===== config.mk =====
export PLATFORM = ihp-sg13g2
export DESIGN_NAME = ndro_bank
export DESIGN_NICKNAME = d
export VERILOG_FILES = /design/src/rtl/ndro_bank.sv
export SDC_FILE = /design/constraint.sdc
export NUM_CORES = 1
export LEC_CHECK = 0
export ABC_AREA = 0
export BUFFER_PORTS_ARGS = -buffer_cell sg13g2_buf_2
export CAP_MARGIN = 15
export CELL_PAD_IN_SITES_DETAIL_PLACEMENT = 0
export CELL_PAD_IN_SITES_GLOBAL_PLACEMENT = 1
export CORE_MARGIN = 35
export CORE_UTILIZATION = 45
export CTS_CLUSTER_DIAMETER = 60
export DETAILED_ROUTE_END_ITERATION = 8
export MAX_ROUTING_LAYER = Metal4
export PLACE_DENSITY = 0.87
export SETUP_SLACK_MARGIN = 0.4
export SLEW_MARGIN = 20
export SYNTH_ARGS = -nofsm -noshare
export SYNTH_HDL_FRONTEND = slang
export SYNTH_SLANG_ARGS = --single-unit

===== constraint.sdc =====
create_clock -name clk -period 2 [get_ports clk]
set_clock_uncertainty 0.15 [all_clocks]
set_input_delay 0.2 -clock clk [delete_from_list [all_inputs] [get_ports clk]]
set_output_delay 0.2 -clock clk [all_outputs]
set_load 0.01 [all_outputs]

===== src/rtl/ndro_bank.sv =====
`default_nettype none
// ============================================================================
// Module   : ndro_bank
// Purpose  : WIDTH-channel NDRO/DRO storage bank with parallel readout,
//            post-read hold-window and set/clr collision checking.
// Revision : 1.0  initial release
// ============================================================================
module ndro_bank #(
    parameter int WIDTH       = 4,
    parameter int GUARD       = 2,
    parameter int DESTRUCTIVE = 0,
    parameter int CNT_W       = 8
) (
    input  logic             clk,
    input  logic             reset_n,
    input  logic [WIDTH-1:0] set,
    input  logic [WIDTH-1:0] clr,
    input  logic             read,
    input  logic             viol_clr,
    output logic [WIDTH-1:0] out,
    output logic             out_valid,
    output logic [WIDTH-1:0] viol,
    output logic [CNT_W-1:0] viol_cnt
);

    localparam int               c_guard_w    = (GUARD > 0) ? $clog2(GUARD + 1) : 1;
    localparam logic [c_guard_w-1:0] c_guard_load = c_guard_w'(GUARD);
    localparam logic [CNT_W-1:0] c_cnt_max    = '1;

    logic [WIDTH-1:0]     r_state;
    logic [c_guard_w-1:0] r_guard;

    logic                 w_guard_act;
    logic [WIDTH-1:0]     w_flag;
    logic [WIDTH-1:0]     w_set_ok;
    logic [WIDTH-1:0]     w_clr_ok;
    logic [WIDTH-1:0]     w_base;
    logic [WIDTH-1:0]     w_state_nxt;
    logic                 w_any_flag;

    // Events sharing a cycle with a read land after the sample and are legal.
    assign w_guard_act = (r_guard != '0) && !read;

    always_comb begin
        w_flag      = (set & clr) | ((set | clr) & {WIDTH{w_guard_act}});
        w_set_ok    = set & ~clr & ~{WIDTH{w_guard_act}};
        w_clr_ok    = clr & ~set & ~{WIDTH{w_guard_act}};
        w_base      = (read && (DESTRUCTIVE != 0)) ? '0 : r_state;
        w_state_nxt = (w_base | w_set_ok) & ~w_clr_ok;
        w_any_flag  = |w_flag;
    end

    always_ff @(posedge clk or negedge reset_n) begin
        if (!reset_n) begin
            r_state   <= '0;
            r_guard   <= '0;
            out       <= '0;
            out_valid <= 1'b0;
        end else begin
            r_state   <= w_state_nxt;
            out_valid <= read;
            if (read) begin
                out     <= r_state;
                r_guard <= c_guard_load;
            end else if (r_guard != '0) begin
                r_guard <= r_guard - c_guard_w'(1);
            end
        end
    end

    always_ff @(posedge clk or negedge reset_n) begin
        if (!reset_n) begin
            viol     <= '0;
            viol_cnt <= '0;
        end else if (viol_clr) begin
            viol     <= w_flag;
            viol_cnt <= w_any_flag ? CNT_W'(1) : '0;
        end else begin
            viol <= viol | w_flag;
            if (w_any_flag && (viol_cnt != c_cnt_max))
                viol_cnt <= viol_cnt + CNT_W'(1);
        end
    end

endmodule
`default_nettype wire

==> flow_summary.toml, run 1 <==
[worst_setup_path]
crit_type = "input pin to register"
startpoint_type = "input pin"
arrival_ps = 1280
crit_chain = "dlygate4sd3_1 > buf_2 > a221oi_1 > buf_1 > o21ai_1 > a221oi_1"
crit_fanout = 8
slowest_stage = "dlygate4sd3_1"
ff2ff_setup_slack_ps = 800
endpoint_kind = "register"
worst-path-buf-inv = 3
path_delay_family = "buffers and inverters"
slowest_delay_ps = 360
critPathRequiredTime_ps = 1920
crit_top_cell = "a221oi_1"

[timing]
slew_headroom = 0.888
tightestPinTransition_ps = 281
fin_tns_setup_ps = 0
setup_viol = 0
hold_slack_ps = 43.0
finalCriticalPeriod_ps = 1360
setup_slack_ps = 638
max_freq_mhz = 734
fin_crit_sh = 0.681
rsz0062_at_grt = "no"
hold_viol_final = 0
slew_viol_final = 0
fanout_violations = 0

[yosys]
ys_ff_latch = 23
synth_area_um2 = 2130
synth_seq_area_share = 0.529
synth_nets = 132
synthCells = 120
syn_avg_cell_area_um2 = 17.7
ys_types = 25
ys_warn_count = 1

[clock_network]
cts_root_buf = "buf_2"
cts.clk_slew.worst_paths_ps = 70
htreeDepth = 2
numCtsBuffers = 5
cts_buffer_depth = 2
clk_latency_ps = 200
cts.sinks = 23
cts_resized = 0
tritoncts = "done"

[grt]
grt_usage = 0.0416
grt_pass1_vias = 1024
grt_pass1_wl_um = 6540
antenna_found_initial = 0
grt_max_degree = 9
gr-total-overflow = 0

[final_layout]
num-nets-final = 171
final_area_um2 = 2460
fill_cells = 242
num_antenna_cells = 0
final_cell_mix = "33 x buf_2, 23 x dfrbpq_1, 19 x o21ai_1, 13 x a21oi_1, 10 x nor2_1"
drive_above_1_share = 0.247
fin_util = 0.558
final_common_cell = "buf_2"
area_growth_syn_to_layout_pct = 15.6

[die]
fp.dieArea_um2 = 19300
start_util = 0.483
rows = 17
dieHeight_um = 139
nWellTaps = 0
die_w_um = 139
core_area_um2 = 4410
io-pin-count = 29

[routing]
viasPerCell = 6.25
drc_errors = 0
drtIter0Drc = 48
wire_per_inst_um = 26.9
via_count = 987
drtPass1Iterations = 4
routed_wirelength_um = 4250
ant_nets = 0

[placement]
dpl_cell_area_um2 = 2390
port_buffers = 28
place_ws_ps = 683
gp_congestion = 0.601
dp_hpwl_um = 3360

[power]
ir_worst_vdd_uv = 3270
power.density_nw_per_um2 = 393
p_leak_nw = 134

[outcome]
status = "complete, no violations"

[job]
drv_cap = 0

[hold_path]
hold_class = "input pin to register"
[worst reg2reg max path, delay by kind of cell (launching register included)]
kind	cells	stage delay (ps)
flops	1	220
buf+inv	2	250
compound gates	3	450
[layer usage]
| layer | vias up | wire, µm | GRT usage |
|---|---|---|---|
| Metal1 | 517 | - | - |
| Metal3 | 9 | 1880 | 0.0492 |
| Metal4 | 0 | 23 | 0 |
| Metal2 | 461 | 2340 | 0.0735 |
| Metal5 | - | 0 | - |
[where the power goes]
group / switching, W / internal (W)
logic: 0.0000710 / 0.0000635
clock network: 0.0000908 / 0.0000514
registers: 0.0000218 / 0.000669
[kinds of logic after synthesis]
kind of cell	Yosys count	share of synthesized area
AOI/OAI and AO/OA	41	0.192
and+or+nand+nor	33	0.154
DFF	23	0.529
buffers and inverters	14	0.0477
muxes	9	0.0767
[synthesized netlist by cell type]
| cell | number | area [µm²] |
|---|---|---|
| dfrbpq_1 | 23 | 1130 |
| o21ai_1 | 19 | 172 |
| a21oi_1 | 13 | 118 |
| nor2_1 | 10 | 72.6 |
| mux2_1 | 9 | 163 |
| inv_1 | 8 | 43.5 |
| nor2b_1 | 5 | 45.4 |
| nand2b_1 | 4 | 36.3 |
| a21o_1 | 3 | 38.1 |
| a221oi_1 | 3 | 43.5 |
| and4_1 | 3 | 43.5 |
| a22oi_1 | 2 | 21.7 |
| and2_1 | 2 | 18.1 |
| and3_1 | 2 | 25.4 |
| buf_2 | 2 | 18.1 |
| nand2_1 | 2 | 14.5 |
| nor4_2 | 2 | 43.5 |
| a21oi_2 | 1 | 14.5 |
| buf_1 | 1 | 7.26 |
| buf_4 | 1 | 14.5 |
| inv_2 | 1 | 7.26 |
| inv_4 | 1 | 10.9 |
| nand2_2 | 1 | 10.9 |
| nand3_1 | 1 | 9.07 |
| or2_1 | 1 | 9.07 |
[final timing paths]
path,from,to,depth (start not counted)
worst max-delay path,read,viol_cnt[5],6
worst min-delay path,clr[3],r_state[3],2
worst max register to register,r_guard[0],viol_cnt[5],5
worst min register to register,r_guard[0],r_guard[0],1
max in group asynchronous,reset_n,out[0],3
min in group asynchronous,reset_n,viol_cnt[5],1
[metrics by stage]
stage | instances | power (W)
after global placement | 151 | 0.000832
after detailed placement | 151 | 0.000837
after global routing | 158 | 0.00101
after floorplan | 120 | 0.000768
after CTS | 157 | 0.000973
final | 158 | 0.000967
[state kept, by name (all words and copies together), names as in the netlist]
name	cells
out	4
viol_cnt	8
r_guard	2
viol	4
out_valid	1
r_state	4
[repair_timing]
| action | 4_1_cts | 5_1_grt |
|---|---|---|
| setup buffers | 0 | 0 |
| endpoints found under the hold margin | 0 | 1 |
| hold buffers | 0 | 1 |
| setup endpoints to repair | 0 | 0 |
[area by class of cell]
class	instances	area (µm²)	area share
Multi-Input combinational cell	83	900	0.366
Sequential cell	23	1130	0.458
Timing Repair Buffer	36	321	0.131
Clock buffer	5	45.4	0.0184
Clock inverter	1	5.44	0.00221
Inverter	10	61.7	0.0251
(Power assumes the default switching activity.)
==> inputs of run 2 (changes only) <==
Settings changed: CORE_UTILIZATION 45 to 43, PLACE_DENSITY 0.87 to 0.84.
Clock period 2 ns to 1.3 ns, I/O delays scaled along.
==> flow_summary.toml, run 2 (synthesis results as in run 1) <==
[clock_network]
cts.clk_slew.worst_paths_ps = 50
numCtsBuffers = 5
cts_buffer_depth = 2
cts.sinks = 23
clk_latency_ps = 190
tritoncts = "done"
htreeDepth = 2
cts_root_buf = "buf_4"

[power]
clock_power_share = 0.191
p_sw_w = 0.000309
seqPwrFrac = 0.650
combPwrFrac = 0.159
p_int_w = 0.00134
power.density_nw_per_um2 = 590
p_leak_nw = 127
p_sw_frac = 0.188
ir_worst_vdd_uv = 5620

[final_layout]
area_growth_syn_to_layout_pct = 30.9
drive_above_1_share = 0.354
largest_reg_flops = 8
final_cell_mix = "36 x buf_2, 19 x o21ai_1, 16 x buf_1, 13 x dfrbpq_1"
largest_register = "viol_cnt"
num-nets-final = 192
final_common_cell = "buf_2"
num_antenna_cells = 0
fin_util = 0.618

[timing]
tightestPinTransition_ps = 230
setup_viol = 0
fin_tns_setup_ps = 0
fanout_violations = 0
fin_crit_sh = 0.833
slew_headroom = 0.908
max_freq_mhz = 924
hold_viol_final = 0
rsz0062_at_grt = "yes"
finalCriticalPeriod_ps = 1080
slew_viol_final = 0

[grt]
grt_pass1_vias = 1058
antenna_found_initial = 0
gr-total-overflow = 0
grt_max_degree = 9
grt_usage = 0.0430
grt_pass1_wl_um = 6780

[worst_setup_path]
endpoint_kind = "register"
crit_type = "register to register"
arrival_ps = 980
path_delay_family = "compound AO/OA/AOI/OAI gates"
startpoint_type = "register"
crit_fanout = 3
crit_top_cell = "a221oi_1"
critPathRequiredTime_ps = 1200
slowest_stage = "dfrbpq_2"
slowest_delay_ps = 200
crit_chain = "inv_4 > a221oi_1 > buf_2 > buf_8 > o21ai_1 > a221oi_1"
worst-path-buf-inv = 3

[outcome]
status = "complete, no violations"

[die]
fp.dieArea_um2 = 19700
nWellTaps = 0
core_area_um2 = 4500
start_util = 0.473
dieHeight_um = 140
die_w_um = 140
rows = 17
io-pin-count = 29

[hold_path]
hold_class = "input pin to register"

[routing]
wire_per_inst_um = 25.8
ant_nets = 0
via_count = 1007
routed_wirelength_um = 4660
viasPerCell = 5.56
drtIter0Drc = 46
drc_errors = 0
drtPass1Iterations = 4

[placement]
dp_hpwl_um = 3510
gp_congestion = 0.605
port_buffers = 28

[job]
drv_cap = 0
==> run 2: cell types whose count changed in the layout (fill, tap and decap cells not counted), sizes merged <==
cell         previous run  this run
buf                    40        60
dlygate4sd3             1         4
==> run 2: path summary, 6_finish.rpt <==
check                            from           to  slack, ps  cells after the start
max reg2reg                r_guard[1]  viol_cnt[6]        220                      6
min reg2reg                   viol[0]      viol[0]        150                      2
max                        r_guard[1]  viol_cnt[6]        220                      6
min in group asynchronous     reset_n      viol[2]         40                      1
min                            clr[3]      viol[3]         20                      3
max in group asynchronous     reset_n  viol_cnt[3]        660                      2
==> run 2: worst min-delay path, cell delays in order <==
cell,delay (ps)
buf_2,80
a21oi_2,60
o21ai_1,50
==> run 2: power by group through the flow <==
stage                     Combinational, W  Clock (W)  Sequential (W)
after floorplan                  0.0000996          0         0.00109
after global routing              0.000288   0.000349         0.00107
after global placement            0.000208          0         0.00108
after detailed placement          0.000213          0         0.00108
after CTS                         0.000250   0.000325         0.00107
final                             0.000261   0.000314         0.00107
==> run 2: stage by stage <==
stage | instance area, µm² | total power [W] | hold WS (ps) | setup slack (ps) | std cells
2_1_floorplan | 2140 | 0.00119 | 12.2 | 274 | 120
3_3_place_gp | 2420 | 0.00129 | 113 | 87.9 | 153
3_5_place_dp | 2420 | 0.00130 | 113 | 74.5 | 153
4_1_cts | 2690 | 0.00164 | 1.36 | 212 | 175
5_1_grt | 2790 | 0.00171 | 11.2 | 139 | 181
6_report | 2790 | 0.00164 | 18.8 | 217 | 181
==> run 2: what timing repair did <==
item / CTS / global route
gates resized for setup: 10 / 6
endpoints found under the setup margin: 12 / 20
pin swaps: 13 / 8
setup buffers: 12 / 4
hold endpoints to repair: 2 / 2
hold buffers: 2 / 2
==> run 2: area by class of cell <==
type | instances | area, µm²
clock buffer | 7 | 87.1
clock inverter | 1 | 5.44
fill | 232 | 1720
inverter | 10 | 65.3
multi-input combinational | 83 | 918
sequential | 23 | 1140
timing repair buffer | 57 | 564
==> run 2: per-layer routing <==
| metal | up-vias | global-route usage | routed length (µm) |
|---|---|---|---|
| Metal1 | 564 | - | - |
| Metal5 | - | - | 0 |
| Metal4 | 0 | 0 | 82 |
| Metal2 | 422 | 0.0765 | 2670 |
| Metal3 | 21 | 0.0505 | 1910 |
==> inputs of run 3 (changes only) <==
Settings changed: CORE_UTILIZATION 43 to 38, PLACE_DENSITY 0.84 to 0.78.
Clock period 1.3 ns to 0.9 ns, I/O delays scaled along.
==> flow_summary.toml, run 3 (synthesis results as in run 1) <==
[outcome]
status = "finished, violations left"
violations = "hold timing, setup timing"

[final_layout]
drive_above_1_share = 0.374
fin_util = 0.616
final_area_um2 = 3290
final_common_cell = "buf_1"
num_antenna_cells = 0
largest_register = "viol_cnt"
largest_reg_flops = 8
area_growth_syn_to_layout_pct = 54.7
fill_cells = 283
final_cell_mix = "41 x buf_1, 29 x buf_2, 22 x buf_8, 19 x o21ai_1, 14 x dfrbpq_2"
num-nets-final = 225

[timing]
fin_crit_sh = 1.27
setup_viol = 16
fin_tns_setup_ps = -2660
tightestPinTransition_ps = 199
hold_slack_ps = -14.4
slew_headroom = 0.921
hold_viol_final = 7
fanout_violations = 0
finalCriticalPeriod_ps = 1140
rsz0062_at_grt = "yes"
slew_viol_final = 0
max_freq_mhz = 878
setup_slack_ps = -239

[die]
io-pin-count = 29
start_util = 0.398
rows = 19
core_area_um2 = 5340
dieHeight_um = 145
die_w_um = 145
fp.dieArea_um2 = 21000
nWellTaps = 0

[worst_setup_path]
critPathRequiredTime_ps = 820
crit_chain = "inv_4 > a221oi_1 > buf_8 > buf_1 > o21ai_1 > mux2_1"
crit_fanout = 5
slowest_stage = "a221oi_1"
slowest_delay_ps = 210
arrival_ps = 1060
worst-path-buf-inv = 3
crit_type = "register to register"
endpoint_kind = "register"
startpoint_type = "register"
path_delay_family = "compound AO/OA/AOI/OAI gates"

[power]
p_leak_nw = 156
ir_worst_vdd_uv = 7570
power.density_nw_per_um2 = 775
fin_total_pwr_w = 0.00255

[clock_network]
cts.clk_slew.worst_paths_ps = 50
cts.sinks = 23
tritoncts = "done"
cts_buffer_depth = 2
cts_root_buf = "buf_4"
htreeDepth = 2
numCtsBuffers = 5
clk_latency_ps = 190

[grt]
grt_usage = 0.0456
antenna_found_initial = 0
gr-total-overflow = 0
grt_max_degree = 9
grt_pass1_wl_um = 7880
grt_pass1_vias = 1199

[hold_path]
hold_class = "input pin to asynchronous set/reset pin"

[routing]
via_count = 1179
ant_nets = 0
routed_wirelength_um = 5210
drtPass1Iterations = 4
drtIter0Drc = 64
viasPerCell = 5.51
drc_errors = 0
wire_per_inst_um = 24.4

[placement]
dpl_cell_area_um2 = 2730
port_buffers = 28
gp_congestion = 0.603
dp_hpwl_um = 4000

[job]
drv_cap = 0
-- run 3: changes by cell type in the layout (fill, tap and decap cells not counted), moves of 4 or more --
cell	change
buf_1	+25
buf_8	+19
buf_2	-7
dfrbpq_1	-4
dfrbpq_2	+4
dlygate4sd3_1	-4
-- run 3: final timing paths --
kind / from / endpoint / slack (ps) / cells after the start
setup / recovery: r_guard[1] / viol_cnt[4] / -240 / 6
hold / removal: reset_n / viol_cnt[5] / -10 / 1
setup reg to reg: r_guard[1] / viol_cnt[4] / -240 / 6
hold reg to reg: r_state[1] / out[1] / 170 / 1
max in group asynchronous: reset_n / r_state[0] / 430 / 2
min in group clk: read / out_valid / -10 / 2
-- run 3: final cells by class --
cell class                      count  area, µm²  share of cell area
Sequential cell                    23       1150               0.350
Timing Repair Buffer               90       1070               0.323
Multi-Input combinational cell     83        922               0.280
Clock buffer                        7       87.1              0.0264
Inverter                           10       61.7              0.0187
Clock inverter                      1       5.44             0.00165
-- run 3: stage by stage --
stage | setup WS [ps] | instances | hold WS [ps]
floorplan | -126 | 120 | -27.8
global placement | -217 | 186 | 134
detailed placement | -249 | 186 | 132
CTS | -229 | 202 | -21.6
global route | -303 | 214 | -27.0
finish | -239 | 214 | -14.4
-- run 3: layer usage --
layer | wire [µm] | vias to the layer above | global-route usage
Metal5 | 0 | - | -
Metal1 | - | 632 | -
Metal3 | 1950 | 24 | 0.0463
Metal4 | 107 | 0 | 0
Metal2 | 3150 | 523 | 0.0905
-- run 3: report_power, final --
group	total, W	internal [W]	switching (W)
Clock	0.000464	0.000233	0.000231
Combinational	0.000532	0.000321	0.000211
Sequential	0.00156	0.00151	0.0000482
-- run 3: timing repair --
item / 4_1_cts / 5_1_grt
pin swaps: 9 / 15
gates resized for setup: 32 / 0
setup endpoints to repair: 44 / 39
endpoints found under the hold margin: 7 / 7
setup buffers: 8 / 12
